Note: the PDK is modified. The flow below ran on IHP SG13G2 with a modified .lib file, in which the cells' delays, pin capacitances and power were randomly rescaled. The results are therefore not those of the original IHP SG13G2. The other PDK files (.lef, .gds, wire RC) are unchanged.

$ cat config.mk
export PLATFORM = ihp-sg13g2
export DESIGN_NAME = operand_stage_flat
export DESIGN_NICKNAME = d
export VERILOG_FILES = /design/src/rtl/operand_if.sv /design/src/rtl/operand_stage.sv /design/src/flat_wrapper.sv
export SDC_FILE = /design/constraint.sdc
export NUM_CORES = 1
export LEC_CHECK = 0
export BUFFER_PORTS_ARGS = -buffer_cell sg13g2_buf_2
export CAP_MARGIN = 30
export CORE_MARGIN = 20
export CORE_UTILIZATION = 35
export CTS_CLUSTER_DIAMETER = 100
export CTS_CLUSTER_SIZE = 4
export DETAILED_ROUTE_END_ITERATION = 7
export GPL_TIMING_DRIVEN = 1
export LIB_FILES = /design/modified/sg13g2_stdcell_typ_1p20V_25C.lib
export PLACE_DENSITY_LB_ADDON = 0.2
export SYNTH_ARGS = -nofsm -noshare
export SYNTH_HDL_FRONTEND = slang
export SYNTH_SLANG_ARGS = --single-unit
$ cat constraint.sdc
create_clock -name clk -period 1.5 [get_ports clk]
set_input_delay 0.075 -clock clk [delete_from_list [all_inputs] [get_ports clk]]
set_output_delay 0.075 -clock clk [all_outputs]
set_load 0.005 [all_outputs]
$ cat src/rtl/operand_if.sv
// Operand stage bus: upstream beat (sources, selects, forwarding), ALU result feedback,
// and the downstream operand pair with its handshake.
interface operand_if #(
    parameter int WIDTH = 8,
    parameter int NSRC  = 4,
    parameter int SELW  = (NSRC > 1) ? $clog2(NSRC) : 1
);
    logic                  in_valid;
    logic                  in_ready;
    logic [WIDTH-1:0]      da;
    logic [NSRC*WIDTH-1:0] src_b;
    logic [SELW-1:0]       sel_b;
    logic                  fwd_a;
    logic                  fwd_b;
    logic                  res_valid;
    logic [WIDTH-1:0]      res;
    logic                  out_valid;
    logic                  out_ready;
    logic [WIDTH-1:0]      dataa;
    logic [WIDTH-1:0]      datab;
    logic                  err_sel;

    // A beat moves when valid and ready are both high at a rising edge. in_ready
    // never depends on in_valid; out_valid never depends on out_ready.
    modport slave (
        input  in_valid, da, src_b, sel_b, fwd_a, fwd_b, res_valid, res, out_ready,
        output in_ready, out_valid, dataa, datab, err_sel
    );

    modport master (
        output in_valid, da, src_b, sel_b, fwd_a, fwd_b, res_valid, res, out_ready,
        input  in_ready, out_valid, dataa, datab, err_sel
    );
endinterface

$ cat src/rtl/operand_stage.sv
// Operand register stage: resolves A/B operands (source select + result forwarding)
// at accept time and holds them in an output register backed by one skid entry.
module operand_stage #(
    parameter int WIDTH = 8,
    parameter int NSRC  = 4
) (
    input  logic      clk,
    input  logic      rst_n,
    operand_if.slave  bus
);
    localparam int SELW = (NSRC > 1) ? $clog2(NSRC) : 1;

    logic [WIDTH-1:0] fb;
    logic [WIDTH-1:0] fv;
    logic [WIDTH-1:0] op_a;
    logic [WIDTH-1:0] op_b;
    logic [WIDTH-1:0] picked;
    logic             sel_ok;
    logic             accept;
    logic             drain;
    logic             out_valid;
    logic [WIDTH-1:0] dataa;
    logic [WIDTH-1:0] datab;
    logic             skid_valid;
    logic [WIDTH-1:0] skid_a;
    logic [WIDTH-1:0] skid_b;
    logic             err_sel;

    // Same-cycle bypass: a result strobed this cycle wins over the stored copy.
    assign fv     = bus.res_valid ? bus.res : fb;
    assign sel_ok = (32'(bus.sel_b) < NSRC);

    always_comb begin
        picked = '0;
        for (int k = 0; k < NSRC; k++) begin
            if (bus.sel_b == SELW'(k)) begin
                picked = bus.src_b[k*WIDTH +: WIDTH];
            end
        end
    end

    assign op_a = bus.fwd_a ? fv : bus.da;
    assign op_b = bus.fwd_b ? fv : (sel_ok ? picked : '0);

    assign bus.in_ready = !skid_valid;
    assign accept       = bus.in_valid && !skid_valid;
    assign drain        = out_valid && bus.out_ready;

    always_ff @(posedge clk) begin
        if (!rst_n) begin
            fb         <= '0;
            out_valid  <= 1'b0;
            dataa      <= '0;
            datab      <= '0;
            skid_valid <= 1'b0;
            skid_a     <= '0;
            skid_b     <= '0;
            err_sel    <= 1'b0;
        end else begin
            if (bus.res_valid) begin
                fb <= bus.res;
            end
            if (accept && !bus.fwd_b && !sel_ok) begin
                err_sel <= 1'b1;
            end
            if (skid_valid) begin
                // in_ready is low here, so the only movement is skid -> output.
                if (drain) begin
                    dataa      <= skid_a;
                    datab      <= skid_b;
                    skid_valid <= 1'b0;
                end
            end else if (!out_valid || bus.out_ready) begin
                if (accept) begin
                    dataa     <= op_a;
                    datab     <= op_b;
                    out_valid <= 1'b1;
                end else begin
                    out_valid <= 1'b0;
                end
            end else if (accept) begin
                skid_a     <= op_a;
                skid_b     <= op_b;
                skid_valid <= 1'b1;
            end
        end
    end

    assign bus.out_valid = out_valid;
    assign bus.dataa     = dataa;
    assign bus.datab     = datab;
    assign bus.err_sel   = err_sel;
endmodule
$ cat src/flat_wrapper.sv
// flat-port wrapper written by rule: the top's interface ports become plain ports
module operand_stage_flat 
#(
    parameter int WIDTH = 8,
    parameter int NSRC  = 4
)
  (clk, rst_n, bus_in_valid, bus_da, bus_src_b, bus_sel_b, bus_fwd_a, bus_fwd_b, bus_res_valid, bus_res, bus_out_ready, bus_in_ready, bus_out_valid, bus_dataa, bus_datab, bus_err_sel);
  operand_if #(.WIDTH(WIDTH), .NSRC(NSRC)) bus_i ();
  input  logic clk;
  input  logic rst_n;
  input wire logic [$bits(bus_i.in_valid)-1:0] bus_in_valid;
  input wire logic [$bits(bus_i.da)-1:0] bus_da;
  input wire logic [$bits(bus_i.src_b)-1:0] bus_src_b;
  input wire logic [$bits(bus_i.sel_b)-1:0] bus_sel_b;
  input wire logic [$bits(bus_i.fwd_a)-1:0] bus_fwd_a;
  input wire logic [$bits(bus_i.fwd_b)-1:0] bus_fwd_b;
  input wire logic [$bits(bus_i.res_valid)-1:0] bus_res_valid;
  input wire logic [$bits(bus_i.res)-1:0] bus_res;
  input wire logic [$bits(bus_i.out_ready)-1:0] bus_out_ready;
  output wire logic [$bits(bus_i.in_ready)-1:0] bus_in_ready;
  output wire logic [$bits(bus_i.out_valid)-1:0] bus_out_valid;
  output wire logic [$bits(bus_i.dataa)-1:0] bus_dataa;
  output wire logic [$bits(bus_i.datab)-1:0] bus_datab;
  output wire logic [$bits(bus_i.err_sel)-1:0] bus_err_sel;
  assign bus_i.in_valid = bus_in_valid;
  assign bus_i.da = bus_da;
  assign bus_i.src_b = bus_src_b;
  assign bus_i.sel_b = bus_sel_b;
  assign bus_i.fwd_a = bus_fwd_a;
  assign bus_i.fwd_b = bus_fwd_b;
  assign bus_i.res_valid = bus_res_valid;
  assign bus_i.res = bus_res;
  assign bus_i.out_ready = bus_out_ready;
  assign bus_in_ready = bus_i.in_ready;
  assign bus_out_valid = bus_i.out_valid;
  assign bus_dataa = bus_i.dataa;
  assign bus_datab = bus_i.datab;
  assign bus_err_sel = bus_i.err_sel;
  operand_stage #(.WIDTH(WIDTH), .NSRC(NSRC)) u_core (.clk(clk), .rst_n(rst_n), .bus(bus_i));
endmodule
$ cat ihp-sg13g2_excerpts/config.mk
# Some lines of ihp-sg13g2/config.mk
# The design's config.mk overrides what is set with ?=.
export DONT_USE_CELLS += \
sg13g2_lgcp_1 \
sg13g2_sighold \
sg13g2_slgcp_1 \
sg13g2_dfrbp_2
export CORE_MARGIN ?= 17.5
export PLACE_DENSITY ?= 0.65
export MIN_ROUTING_LAYER    ?= Metal2
export MAX_ROUTING_LAYER    ?= Metal5
$ cat ihp-sg13g2_excerpts/tech.lef
# Some lines of ihp-sg13g2/lef/sg13g2_tech.lef
LAYER Metal2
  TYPE ROUTING ;
  DIRECTION VERTICAL ;
  PITCH 0.48 ;
  WIDTH 0.20 ;
END Metal2
LAYER Metal3
  TYPE ROUTING ;
  DIRECTION HORIZONTAL ;
  PITCH 0.42 ;
  WIDTH 0.20 ;
END Metal3
LAYER Metal4
  TYPE ROUTING ;
  DIRECTION VERTICAL ;
  PITCH 0.48 ;
  WIDTH 0.20 ;
END Metal4
LAYER Metal5
  TYPE ROUTING ;
  DIRECTION HORIZONTAL ;
  PITCH 0.42 ;
  WIDTH 0.20 ;
END Metal5
# Some lines of ihp-sg13g2/lef/sg13g2_stdcell.lef
SITE CoreSite
  CLASS CORE ;
  SIZE 0.48 BY 3.78 ;
END CoreSite
$ cat ihp-sg13g2_excerpts/setRC.tcl
# Some lines of ihp-sg13g2/setRC.tcl
# Resistance in kohm and capacitance in pF, per um of wire. Final timing uses extracted values instead.
set_layer_rc -layer Metal2 -resistance 2.53519E-03 -capacitance 1.69121E-04
set_layer_rc -layer Metal3 -resistance 1.54329E-03 -capacitance 1.82832E-04
set_layer_rc -layer Metal4 -resistance 6.31424E-04 -capacitance 1.66454E-04
set_layer_rc -layer Metal5 -resistance 6.84051E-04 -capacitance 8.57431E-05
set_wire_rc -signal -resistance 2.07259E-03 -capacitance 1.73072E-04
set_wire_rc -clock -resistance 2.48603E-03 -capacitance 1.44812E-04
$ cat ihp-sg13g2_excerpts/modified/cells.lib
/* modified .lib (not the original values) */
/* An excerpt, not the whole library; the values are the modified ones that the flow read. Cells:
   for some kinds of gate, the type with the most instances after synthesis (run 1). It also covers
   part of the worst setup path after synthesis (run 1). Delay tables are given for some arcs of
   that path, cut to the rows and columns near its slews and loads. Of an arc's conditions, only
   those that set its delay on the path are kept. Further tables are examples, with their first few
   index points only. Other cells, attributes and tables are omitted. */
/* /design/modified/sg13g2_stdcell_typ_1p20V_25C.lib (modified) */
library (sg13g2_stdcell_typ_1p20V_25C) {
  delay_model : table_lookup;
  capacitive_load_unit (1,pf);
  leakage_power_unit : "1pW";
  time_unit : "1ns";
  voltage_unit : "1V";
  nom_voltage : 1.2;
  power_lut_template (POWER_7x7ds1) {
    variable_1 : input_transition_time;
    variable_2 : total_output_net_capacitance;
  }
  lu_table_template (TIMING_DELAY_7x7ds1) {
    variable_1 : input_net_transition;
    variable_2 : total_output_net_capacitance;
  }
  power_lut_template (passive_POWER_7x1ds1) {
    variable_1 : input_transition_time;
  }
  cell (sg13g2_a21oi_1) {
    area : 9.072;
    cell_leakage_power : 167.136;
    pin (Y) {
      direction : "output";
      function : "!((A1*A2)+B1)";
      timing () {
        related_pin : "B1";
        timing_sense : negative_unate;
        timing_type : combinational;
        when : "(A1 * !A2)";
        cell_fall (TIMING_DELAY_7x7ds1) {
          index_1 ("0.0186, 0.0966, 0.174");
          index_2 ("0.001, 0.0234");
          values ( \
            "0.0311655, 0.104094", \
            "0.0616679, 0.168732", \
            "0.0778994, 0.217027" \
          );
        }
      }
      internal_power () {
        related_pin : "B1";
        rise_power (POWER_7x7ds1) {
          index_1 ("0.0186, 0.0966, 0.174");
          index_2 ("0.001, 0.0234, 0.039");
          values ( \
            "0.00343946, 0.0041257, 0.0040624", \
            "0.00334829, 0.00374402, 0.00381768", \
            "0.00358447, 0.00362661, 0.00371787" \
          );
        }
      }
    }
    pin (A1) {
      direction : "input";
      capacitance : 0.00298378;
    }
    pin (A2) {
      direction : "input";
      capacitance : 0.003019;
    }
    pin (B1) {
      direction : "input";
      capacitance : 0.00284951;
    }
  }
  cell (sg13g2_and2_1) {
    area : 9.072;
    cell_leakage_power : 161.004;
    pin (X) {
      direction : "output";
      function : "(A*B)";
      timing () {
        related_pin : "B";
        timing_sense : positive_unate;
        timing_type : combinational;
        cell_fall (TIMING_DELAY_7x7ds1) {
          index_1 ("0.0186, 0.0966, 0.174");
          index_2 ("0.001, 0.0234");
          values ( \
            "0.0749627, 0.143917", \
            "0.118786, 0.189121", \
            "0.147452, 0.21943" \
          );
        }
      }
    }
    pin (A) {
      direction : "input";
      capacitance : 0.00279682;
    }
    pin (B) {
      direction : "input";
      capacitance : 0.00278973;
    }
  }
  cell (sg13g2_buf_2) {
    area : 9.072;
    cell_leakage_power : 186.991;
    pin (X) {
      direction : "output";
      function : "A";
    }
    pin (A) {
      direction : "input";
      capacitance : 0.00288119;
    }
  }
  cell (sg13g2_buf_8) {
    area : 23.5872;
    pin (X) {
      direction : "output";
      function : "A";
      timing () {
        related_pin : "A";
        timing_sense : positive_unate;
        timing_type : combinational;
        cell_fall (TIMING_DELAY_7x7ds1) {
          index_1 ("0.0186, 0.0966");
          index_2 ("0.001, 0.1872");
          values ( \
            "0.114104, 0.232737", \
            "0.181358, 0.302181" \
          );
        }
      }
    }
    pin (A) {
      direction : "input";
      capacitance : 0.00942236;
    }
  }
  cell (sg13g2_dfrbpq_1) {
    area : 48.9888;
    cell_leakage_power : 694.302;
    pin (Q) {
      direction : "output";
      function : "IQ";
      timing () {
        related_pin : "CLK";
        timing_sense : non_unate;
        timing_type : rising_edge;
        cell_rise (TIMING_DELAY_7x7ds1) {
          index_1 ("0.0186, 0.0966");
          index_2 ("0.001, 0.0234");
          values ( \
            "0.259478, 0.367783", \
            "0.321846, 0.431105" \
          );
        }
      }
    }
    pin (CLK) {
      direction : "input";
      capacitance : 0.00254811;
      internal_power () {
        rise_power (passive_POWER_7x1ds1) {
          index_1 ("0.0186, 0.0966");
          values ( \
            "0.0119305, 0.0115133" \
          );
        }
      }
    }
    pin (D) {
      direction : "input";
      capacitance : 0.00130605;
    }
    pin (RESET_B) {
      direction : "input";
      capacitance : 0.00467973;
    }
    ff (IQ,IQN) {
      clear : "RESET_B'";
      clocked_on : "CLK";
      next_state : "D";
    }
  }
  cell (sg13g2_inv_1) {
    area : 5.4432;
    cell_leakage_power : 97.655;
    pin (Y) {
      direction : "output";
      function : "!(A)";
      timing () {
        related_pin : "A";
        timing_sense : negative_unate;
        timing_type : combinational;
        cell_rise (TIMING_DELAY_7x7ds1) {
          index_1 ("0.0186, 0.0966");
          index_2 ("0.001, 0.0234");
          values ( \
            "0.0250889, 0.103574", \
            "0.0485967, 0.155402" \
          );
        }
      }
    }
    pin (A) {
      direction : "input";
      capacitance : 0.00232263;
    }
  }
  cell (sg13g2_mux2_1) {
    area : 18.144;
    cell_leakage_power : 248.802;
    pin (X) {
      direction : "output";
      function : "(!S*A0)+(S*A1)";
      timing () {
        related_pin : "S";
        timing_sense : negative_unate;
        timing_type : combinational;
        when : "(A0 * !A1)";
        cell_fall (TIMING_DELAY_7x7ds1) {
          index_1 ("0.0186, 0.0966, 0.174");
          index_2 ("0.001, 0.0234");
          values ( \
            "0.216227, 0.319307", \
            "0.268308, 0.371275", \
            "0.301495, 0.404279" \
          );
        }
      }
    }
    pin (A0) {
      direction : "input";
      capacitance : 0.00214102;
    }
    pin (A1) {
      direction : "input";
      capacitance : 0.00222115;
    }
    pin (S) {
      direction : "input";
      capacitance : 0.00388874;
    }
  }
  cell (sg13g2_nand2_1) {
    area : 7.2576;
    cell_leakage_power : 96.6823;
    pin (Y) {
      direction : "output";
      function : "!(A*B)";
      timing () {
        related_pin : "A";
        timing_sense : negative_unate;
        timing_type : combinational;
        cell_rise (TIMING_DELAY_7x7ds1) {
          index_1 ("0.0186, 0.0966");
          index_2 ("0.001, 0.0234, 0.039");
          values ( \
            "0.040438, 0.154611, 0.231571", \
            "0.077796, 0.230533, 0.310238" \
          );
        }
      }
      internal_power () {
        related_pin : "B";
        rise_power (POWER_7x7ds1) {
          index_1 ("0.0186, 0.0966, 0.174");
          index_2 ("0.001, 0.0234, 0.039");
          values ( \
            "0.00329922, 0.00354876, 0.00350701", \
            "0.0030412, 0.00331852, 0.00332731", \
            "0.00323797, 0.00321422, 0.00327698" \
          );
        }
      }
    }
    pin (A) {
      direction : "input";
      capacitance : 0.00213559;
    }
    pin (B) {
      direction : "input";
      capacitance : 0.00220381;
    }
  }
  cell (sg13g2_nor2_1) {
    area : 7.2576;
    cell_leakage_power : 80.4358;
    pin (Y) {
      direction : "output";
      function : "!(A+B)";
      timing () {
        related_pin : "A";
        timing_sense : negative_unate;
        timing_type : combinational;
        cell_rise (TIMING_DELAY_7x7ds1) {
          index_1 ("0.0186, 0.0966");
          index_2 ("0.001, 0.0234, 0.039");
          values ( \
            "0.0457232, 0.18848, 0.286339", \
            "0.0715156, 0.222404, 0.320592" \
          );
        }
      }
    }
    pin (A) {
      direction : "input";
      capacitance : 0.0022197;
    }
    pin (B) {
      direction : "input";
      capacitance : 0.00213091;
    }
  }
  cell (sg13g2_o21ai_1) {
    area : 9.072;
    cell_leakage_power : 163.366;
    pin (Y) {
      direction : "output";
      function : "!((A1+A2)*B1)";
      timing () {
        related_pin : "A2";
        timing_sense : negative_unate;
        timing_type : combinational;
        cell_rise (TIMING_DELAY_7x7ds1) {
          index_1 ("0.0186, 0.0966");
          index_2 ("0.001, 0.0234");
          values ( \
            "0.112874, 0.417583", \
            "0.169642, 0.486345" \
          );
        }
      }
    }
    pin (A1) {
      direction : "input";
      capacitance : 0.00340527;
    }
    pin (A2) {
      direction : "input";
      capacitance : 0.00337401;
    }
    pin (B1) {
      direction : "input";
      capacitance : 0.00324173;
    }
  }
  cell (sg13g2_or2_1) {
    area : 9.072;
    cell_leakage_power : 85.0223;
    pin (X) {
      direction : "output";
      function : "(A+B)";
      timing () {
        related_pin : "A";
        timing_sense : positive_unate;
        timing_type : combinational;
        cell_rise (TIMING_DELAY_7x7ds1) {
          index_1 ("0.0186, 0.0966");
          index_2 ("0.001, 0.0234");
          values ( \
            "0.0580577, 0.126011", \
            "0.0963363, 0.164829" \
          );
        }
      }
    }
    pin (A) {
      direction : "input";
      capacitance : 0.00219719;
    }
    pin (B) {
      direction : "input";
      capacitance : 0.00204444;
    }
  }
  cell (sg13g2_tiehi) {
    area : 7.2576;
    cell_leakage_power : 63.292;
    pin (L_HI) {
      direction : "output";
      function : "1";
    }
  }
}
Results with the modified .lib:
* Use of the excerpt's cells after synthesis (run 1)
** Instances and area
- nand2_1 :: number 43, area 312.1 um2
- dfrbpq_1 :: number 42, area 2057.5 um2
- a21oi_1 :: number 41, area 372.0 um2
- o21ai_1 :: number 24, area 217.7 um2
- mux2_1 :: number 17, area 308.4 um2
- and2_1 :: number 17, area 154.2 um2
- or2_1 :: number 8, area 72.6 um2
- buf_2 :: number 6, area 54.4 um2
- buf_8 :: number 4, area 94.3 um2
- inv_1 :: number 3, area 16.3 um2
- nor2_1 :: number 2, area 14.5 um2
- tiehi :: number 1, area 7.3 um2
- other types (13) :: number 66, area 655.0 um2
- total :: number 274, area 4336.4 um2

* Worst setup path after synthesis (run 1), arc by arc
OpenSTA, ideal clock, no wires.
** Start of the path
- Kind :: flip-flop to flip-flop
- Clock arrival at the launching flip-flop :: 0.0000 ns
** Arcs
- dfrbpq_1 :: arc CLK->Q, edge in and out rise->rise, input slew 0.0000 ns, output load 0.0147 pF, arc delay 0.3108 ns, arrival at the output 0.3108 ns
- mux2_1 :: arc S->X, edge in and out rise->fall, input slew 0.1160 ns, output load 0.0027 pF, arc delay 0.2846 ns, arrival at the output 0.5954 ns
- and2_1 :: arc B->X, edge in and out fall->fall, input slew 0.0589 ns, output load 0.0093 pF, arc delay 0.1233 ns, arrival at the output 0.7187 ns
- buf_8 :: arc A->X, edge in and out fall->fall, input slew 0.0504 ns, output load 0.0313 pF, arc delay 0.1610 ns, arrival at the output 0.8797 ns
- buf_8 :: arc A->X, edge in and out fall->fall, input slew 0.0511 ns, output load 0.0318 pF, arc delay 0.1619 ns, arrival at the output 1.0416 ns
- o21ai_1 :: arc A2->Y, edge in and out fall->rise, input slew 0.0515 ns, output load 0.0029 pF, arc delay 0.1634 ns, arrival at the output 1.2050 ns
- a21oi_1 :: arc B1->Y, edge in and out rise->fall, input slew 0.1358 ns, output load 0.0013 pF, arc delay 0.0716 ns, arrival at the output 1.2766 ns
** At the end point
- Arrival time :: 1.2766 ns
- Required time :: 1.2769 ns
- Path slack :: 0.0003 ns

Results with the modified .lib:
==> results.tsv, run 1 <==
metric	value	unit
Simple-Gate Fraction of Synth Area	25.19	%
Avg Inst Size Synth	15.83	um2
Min-Delay Path Class	in -> reg	
Setup WS pre-CTS	-107.7	ps
worst reg2reg startpoint	u_core.skid_valid$_SDFF_PN0_	
largest net degree at the start of global routing	9	
final-report max-slew violation count	0	
Hold Vio Cnt, Final	1	
Net Sw Frac	15.43	%
initial antenna violation count	0	
Reg power frac	59.5	%
clock network power share	24.8	%
Post-DP HPWL	7926	um
Die H	151.3	um
Root Driver	buf_4	
Achievable Freq	628.2	MHz
layout net count	475	
DP Cell Count	399	
Clock transition at path regs	90	ps
Synth Flop Type	dfrbpq_1	
clk_skew	9.898	ps
critical path peak fanout	8	
xor and xnor area share after synthesis	0	%
CTS Buffer Depth	2	
Final period util	106.1	%
Min Hold Slack	-6.129	ps
Comb power frac	15.6	%
Critical Path End Type	flip-flop	
Core ar.	11740	um2
compound-gate portion of the synthesized area	13.93	%
clk sink count	42	
Design Power	0.002898	W
residual DRC count	0	
Hold Crit Start	bus_in_valid	
setup violators final	30	
Detail Route Antenna Nets	0	
Critical Path Start Type	flip-flop	
vias in the first global route	2497	
DIE WIDTH	151.3	um
Area Growth Syn to Fin	34.27	%
critical path arrival	1830	ps
H-tree depth	3	
num tapcells	0	
P_int	0.002450	W
PD cells	497.7	nW/um2
Bufs and invs on worst path	2	
Critical path origin	u_core.skid_valid$_SDFF_PN0_	
worst-path cell chain	buf_8 > nor3_2 > buf_8 > nand4_1 > a21oi_1	
Critical Path RT	1740	ps
delay-heaviest family, CP	buffers and inverters	
initial drt markers	123	
Total Routing Usage GR	5.880	%
Starting Density	36.95	%
failing checks	hold timing, setup timing	
Ant. Diodes	0	
Layout Cells excl Fill	422	
main combinational cell family by area after synthesis	simple AND/OR/NAND/NOR gates	
max-fanout violation count	0	
Slew @ Worst Pin	293.6	ps
register area	2061	um2
drt pass-1 iters	4	
Top-Level Pins	76	
Worst path max stage delay	390	ps
Clock Latency Late Sink	470	ps
Die Area	22890	um2
CTS buffer count	9	
portion of netlist area occupied by mux cells	7.113	%
YS warnings	1	
max-cap violations	0	
first-pass GRT wire length	15220	um
Util after Layout	49.61	%
RSZ-0062 raised after global routing	true	
slowest library cell on the worst path	dfrbpq_2	
post-synthesis sequential area ratio	47.45	%
Fillers	739	
worst rel slew slack	88.29	%
IO Port Bufs	74	
outcome	complete, but fails checks	
drt wl/cell	23.18	um
via count	2196	
switching pwr	0.0004472	W
Rows	28	
Setup WS post-layout	-91.79	ps
RePlAce Congestion	0.5505	
Unique masters post-synth	25	
CTS tree	done	
proportion of layout cells with a drive suffix above 1	29.15	%
crit path kind	reg -> reg	
Synth Cell Area	4336	um2
Syn Inst Count	274	
Multi-input gate area	2041	um2
WL final	9783	um
leakage power total	437.3	nW
GRT overflow	0	
Tmin final	1592	ps
synthesized flop and latch total	42	
routed vias/inst	5.204	
peak supply drop	4.651	mV
most frequent CP cell	buf_8	
## cells in the final DEF (no fill, tap or decap)
master,n
o21ai_1,24
dfrbpq_2,2
nor3_2,1
mux2_1,17
nand2b_2,1
dlygate4sd3_1,1
and2_1,16
buf_1,18
buf_16,1
nand3_1,17
buf_8,11
nand2_2,8
tiehi,42
buf_2,84
dfrbpq_1,40
nand2b_1,16
nand3b_1,1
buf_4,11
nand2_1,35
nor2b_1,1
inv_1,3
nor2b_2,1
and2_2,1
nor2_1,2
tielo,1
or2_1,8
inv_8,1
a221oi_1,1
a21oi_2,1
nand4_1,16
a21oi_1,40
## power by group through the flow
| stage | Combinational (W) | Sequential (W) | Clock (W) |
|---|---|---|---|
| 3_5_place_dp | 0.000413 | 0.00176 | 0 |
| 6_report | 0.000453 | 0.00172 | 0.000720 |
| 2_1_floorplan | 0.000231 | 0.00176 | 0 |
| 4_1_cts | 0.000437 | 0.00172 | 0.000734 |
| 5_1_grt | 0.000497 | 0.00172 | 0.000785 |
| 3_3_place_gp | 0.000408 | 0.00176 | 0 |
## worst paths after layout
path | endpoint | slack, ps | cells after the start
max reg2reg | u_core.skid_b[7]$_SDFFE_PN0P_ | -90 | 5
min | u_core.skid_valid$_SDFF_PN0_ | -6 | 3
max | u_core.skid_b[7]$_SDFFE_PN0P_ | -90 | 5
min reg2reg | u_core.skid_b[2]$_SDFFE_PN0P_ | 540 | 2
## stage by stage
step	TNS, ps	cell area (um2)
floorplan	0	4634
global placement	-492.2	5418
detailed placement	-1690	5418
CTS	-945.0	5726
global route	-3597	5822
finish	-947.0	5822
## routing by layer
metal | up-vias | track usage, % | routed length [um]
Metal1 | 1228 | - | -
Metal2 | 943 | 13.48 | 4921
Metal3 | 25 | 10.36 | 4770
Metal4 | 0 | 0 | 91
Metal5 | - | 0 | 0
## sequential cells by signal, summed over array words and instances, names as in the netlist
register              cells
u_core.bus.dataa          8
u_core.bus.datab          8
u_core.bus.out_valid      1
u_core.fb                 8
u_core.skid_a             8
u_core.skid_b             8
u_core.skid_valid         1
## synth_stat cells (2+ instances only)
library cell	count	area, um2
buf_1	6	43.55
nand2_1	43	312.1
nand4_1	16	174.2
inv_1	3	16.33
o21ai_1	24	217.7
nand3_1	17	154.2
and2_1	17	154.2
mux2_1	17	308.4
or2_1	8	72.58
nor2_1	2	14.52
nand2b_1	16	145.2
buf_8	4	94.35
dfrbpq_1	42	2058
buf_4	3	43.55
a21oi_1	41	372.0
buf_2	6	54.43
## logic make-up after synthesis
logic type,Yosys count
flip-flops,42
other,2
buffers and inverters,23
multiplexers,17
AND/OR/NAND/NOR,124
AO/OA/AOI/OAI,66
## worst reg2reg max path, stage delays in order, from the launching register on
cell and delay, ps:
dfrbpq_2 390, buf_8 190, nor3_2 180, buf_8 240, nand4_1 230, a21oi_1 140
## repair_timing
action / CTS / global route
endpoints found under the setup margin: 32 / 32
gates resized for setup: 17 / 8
pin swaps: 13 / 2
hold endpoints to repair: 2 / 0
hold buffers: 1 / 0
setup buffers: 2 / 5
## final cells by class
type	instances	area share, %
clock buffer	15	3.179
inverter	4	0.5921
multi-input combinational	207	35.06
sequential	42	35.40
tie	43	5.360
timing repair buffer	111	20.41
(Power assumes the default switching activity.)
==> inputs of run 2 (changes only) <==
==> constraint.sdc (replaced) <==
create_clock -name clk -period 1.5 [get_ports clk]
set_input_delay 0 -clock clk [delete_from_list [all_inputs] [get_ports clk]]
set_output_delay 0 -clock clk [all_outputs]
set_load 0.005 [all_outputs]
Results with the modified .lib:
==> run 2 against run 1 <==
The flow finishes with violations (setup timing). Sequential cell count stayed put. Non-clock buffer count grew 7. Final area is 1.2% higher. Core utilization grew 0.62 points. Cell count rose by 1.7%. Critical endpoint is now u_core.bus.datab[7]$_SDFFE_PN0P_.
==> results.tsv, run 2 (synthesized netlist as in run 1, its figures left out) <==
metric	value	unit
outcome	complete, but fails checks	
failing checks	setup timing	
Min-Delay Path Class	in -> reg	
critical path peak fanout	8	
DIE WIDTH	151.3	um
Critical Path Stages	5	
Die Area	22890	um2
Multi-input gate area	2085	um2
Min Hold Slack	2.404	ps
Clock transition at path regs	80	ps
clk sink count	42	
Die H	151.3	um
Worst path max stage delay	370	ps
Detail Route Antenna Nets	0	
switching pwr	0.0004469	W
Comb power frac	15.7	%
crit path kind	reg -> reg	
CTS tree	done	
register area	2061	um2
num tapcells	0	
vias in the first global route	2432	
Critical Path Start Type	flip-flop	
RSZ-0062 raised after global routing	true	
delay-heaviest family, CP	flip-flops	
most frequent cells in the layout	buf_2 (83), tiehi (42), dfrbpq_1 (40)	
Starting Density	36.95	%
drt pass-1 iters	4	
initial drt markers	121	
IO Port Bufs	74	
Achievable Freq	634.5	MHz
FF-to-FF path depth	5	
first-pass GRT wire length	15060	um
Critical Path RT	1760	ps
max-cap violations	0	
initial antenna violation count	0	
Root Driver	buf_4	
Rows	28	
Ant. Diodes	0	
Tmin final	1576	ps
setup violators final	27	
critical path arrival	1840	ps
Slew @ Worst Pin	357.3	ps
final-report max-slew violation count	0	
routed vias/inst	5.207	
Core ar.	11740	um2
Area Growth Syn to Fin	35.94	%
max-fanout violation count	0	
Top-Level Pins	76	
Worst setup endpoint	u_core.bus.datab[7]$_SDFFE_PN0P_	
Post-DP HPWL	7928	um
Net Sw Frac	15.42	%
Total Routing Usage GR	5.889	%
WL final	9864	um
Critical path origin	u_core.skid_valid$_SDFF_PN0_	
H-tree depth	3	
worst reg2reg startpoint	u_core.skid_valid$_SDFF_PN0_	
Bufs and invs on worst path	1	
Critical Path End Type	flip-flop	
CTS buffer count	9	
Hold Vio Cnt, Final	0	
Design Power	0.002898	W
Fillers	709	
Setup WS pre-CTS	-126.4	ps
Util after Layout	50.23	%
Final period util	105.1	%
P_int	0.002450	W
Setup WS post-layout	-75.95	ps
PD cells	491.6	nW/um2
most common cell after layout, fill and taps aside	buf_2	
RePlAce Congestion	0.5590	
peak supply drop	3.917	mV
worst rel slew slack	85.75	%
clock network power share	24.7	%
r2r setup slk	-80	ps
GRT overflow	0	
Clock Latency Late Sink	480	ps
leakage power total	437.4	nW
worst-path cell chain	mux2_1 > and2_2 > buf_8 > o21ai_1 > a21oi_1	
slowest library cell on the worst path	dfrbpq_2	
Reg power frac	59.5	%
largest net degree at the start of global routing	9	
Critical R2R Capture	u_core.bus.datab[7]$_SDFFE_PN0P_	
via count	2234	
layout net count	482	
residual DRC count	0	
drt wl/cell	22.99	um
CTS Buffer Depth	2	
proportion of layout cells with a drive suffix above 1	30.30	%
clk_skew	10.62	ps
run 2: worst min path at each step:
| stage | startpoint | end | slack [ps] | depth (start not counted) |
|---|---|---|---|---|
| 2_1_floorplan | bus_out_ready | u_core.skid_valid$_SDFF_PN0_ | 150 | 1 |
| 3_3_place_gp | bus_out_ready | u_core.skid_valid$_SDFF_PN0_ | 340 | 2 |
| 3_5_place_dp | bus_out_ready | u_core.skid_valid$_SDFF_PN0_ | 360 | 2 |
| 4_1_cts | bus_res[2] | u_core.fb[2]$_SDFF_PN0_ | 4 | 3 |
| 5_1_grt | bus_res[3] | u_core.fb[3]$_SDFF_PN0_ | 5 | 3 |
| 6_report | bus_res[2] | u_core.fb[2]$_SDFF_PN0_ | 2 | 3 |
run 2: routing by layer:
layer,GRT usage [%],wire [um],vias to the layer above
Metal1,-,-,1245
Metal5,0,0,-
Metal2,13.66,5024,975
Metal4,0,35,0
Metal3,10.26,4804,14
run 2: tightest hold or removal path, stage by stage:
cell,delay (ps)
buf_2,100
mux2_1,220
and2_1,120
run 2: per-stage QoR:
step,area (um2),setup TNS [ps],instances
after floorplan,4634,0,315
after global placement,5378,-527.5,400
after detailed placement,5385,-1265,401
after CTS,5724,-439.7,423
after global routing,5895,-3534,429
final,5895,-725.2,429
run 2: cell type report:
| cell class | count | area share, % |
|---|---|---|
| Clock buffer | 15 | 3.139 |
| Inverter | 4 | 0.4001 |
| Multi-Input combinational cell | 207 | 35.36 |
| Sequential cell | 42 | 34.96 |
| Tie cell | 43 | 5.294 |
| Timing Repair Buffer | 118 | 20.84 |
run 2: power groups by stage:
stage | Combinational [W] | Sequential, W | Clock, W
3_5_place_dp | 0.000403 | 0.00176 | 0
6_report | 0.000456 | 0.00172 | 0.000717
2_1_floorplan | 0.000231 | 0.00176 | 0
5_1_grt | 0.000500 | 0.00173 | 0.000770
3_3_place_gp | 0.000398 | 0.00176 | 0
4_1_cts | 0.000432 | 0.00172 | 0.000730
run 2: what timing repair did:
action | CTS | global route
endpoints found under the setup margin | 33 | 33
pin swaps | 10 | 14
setup buffers | 2 | 4
endpoints found under the hold margin | 6 | 2
gates resized for setup | 14 | 21
hold buffers | 5 | 2
==> inputs of run 3 (changes only) <==
- SLEW_MARGIN: not set -> 0
- TNS_END_PERCENT: not set -> 1
Results with the modified .lib:
==> run 3 against run 2 <==
The flow still finishes with violations (setup timing). Setup slack better by 41 ps. First-iteration DRC count is 14% lower. Register-to-register slack gained 40 ps. Sequential cell count did not move. Routed wire length shrank 1.4%.
==> results.tsv, run 3 (synthesized netlist as in run 1, its figures left out) <==
metric	value	unit
outcome	complete, but fails checks	
failing checks	setup timing	
IO Port Bufs	74	
Die H	151.3	um
peak supply drop	3.921	mV
critical path arrival	1800	ps
drt wl/cell	22.95	um
Area Growth Syn to Fin	33.68	%
Rows	28	
DIE WIDTH	151.3	um
critical path peak fanout	8	
max-cap violations	0	
final-report max-slew violation count	0	
setup violators final	14	
H-tree depth	3	
PD cells	495.7	nW/um2
Setup WS post-layout	-34.81	ps
RePlAce Congestion	0.5590	
Ant. Diodes	0	
CTS Buffer Depth	2	
leakage power total	443.3	nW
Critical Path Start Type	flip-flop	
Critical Path RT	1770	ps
routed vias/inst	5.200	
Util after Layout	49.40	%
layout net count	477	
Total Routing Usage GR	5.842	%
CTS buffer count	9	
most frequent cells in the layout	buf_2 (84), tiehi (42), a21oi_1 (41)	
WL final	9729	um
Achievable Freq	651.5	MHz
vias in the first global route	2406	
crit path kind	reg -> reg	
Root Driver	buf_4	
Clock Latency Late Sink	470	ps
Clock transition at path regs	90	ps
initial antenna violation count	0	
Critical Path End Type	flip-flop	
design area	5797	um2
Fillers	708	
Post-DP HPWL	7928	um
Die Area	22890	um2
Core ar.	11740	um2
GRT overflow	0	
most common cell after layout, fill and taps aside	buf_2	
DP Cell Count	401	
Slew @ Worst Pin	298.8	ps
via count	2205	
num tapcells	0	
drt pass-1 iters	4	
RSZ-0062 raised after global routing	true	
Starting Density	36.95	%
Layout Cells excl Fill	424	
initial drt markers	104	
clk sink count	42	
clk_skew	9.761	ps
Tmin final	1535	ps
worst rel slew slack	88.08	%
Multi-input gate area	2054	um2
Placed Area	5385	um2
proportion of layout cells with a drive suffix above 1	29.01	%
Hold Vio Cnt, Final	0	
Min-Delay Path Class	in -> reg	
residual DRC count	0	
CTS tree	done	
Detail Route Antenna Nets	0	
Final period util	102.3	%
Setup TNS	-299.1	ps
Top-Level Pins	76	
largest net degree at the start of global routing	9	
first-pass GRT wire length	14930	um
max-fanout violation count	0	
register area	2061	um2
## run 3: layout make-up
type / count / area share (%)
Clock buffer: 15 / 3.192
Inverter: 4 / 0.4069
Multi-Input combinational cell: 207 / 35.43
Sequential cell: 42 / 35.56
Tie cell: 43 / 5.383
Timing Repair Buffer: 113 / 20.03
## run 3: worst paths after layout
path | from | slack [ps] | cells after the start | to
max | u_core.skid_valid$_SDFF_PN0_ | -30 | 6 | u_core.skid_a[3]$_SDFFE_PN0P_
min | bus_res[2] | 8 | 3 | u_core.fb[2]$_SDFF_PN0_
max reg2reg | u_core.skid_valid$_SDFF_PN0_ | -30 | 6 | u_core.skid_a[3]$_SDFFE_PN0P_
min reg2reg | u_core.skid_b[5]$_SDFFE_PN0P_ | 540 | 2 | u_core.skid_b[5]$_SDFFE_PN0P_
## run 3: report_power, final
| part | switching [W] | internal [W] |
|---|---|---|
| clock network | 0.000254 | 0.000458 |
| registers | 0.0000213 | 0.00170 |
| logic | 0.000162 | 0.000273 |
| total | 0.000437 | 0.00244 |
## run 3: what timing repair did
action,CTS,global route
hold buffers,5,2
gates resized for setup,8,18
pin swaps,6,13
setup buffers,0,1
endpoints found under the hold margin,6,2
endpoints found under the setup margin,33,33
## run 3: per-layer routing
layer	vias up	global-route usage, %	wire length [um]
Metal1	1236	-	-
Metal2	956	13.50	4927
Metal4	0	0	36
Metal5	-	0	0
Metal3	13	10.21	4765
## run 3: worst max-delay path, cell delays in order, from the launching register on
cell and delay [ps]:
dfrbpq_2 350, buf_1 150, nor2b_2 90, nand3b_1 250
buf_4 290, nand2_1 110, a21oi_1 100
## run 3: metrics by stage
step	hold WS [ps]	power [W]	worst slack (ps)
final	7.531	0.002873	-34.81
after global routing	4.506	0.002975	-180.6
after CTS	4.217	0.002882	-31.86
after detailed placement	360.9	0.002166	-126.4
after global placement	342.2	0.002159	-45.79
after floorplan	147.1	0.001990	0.2681
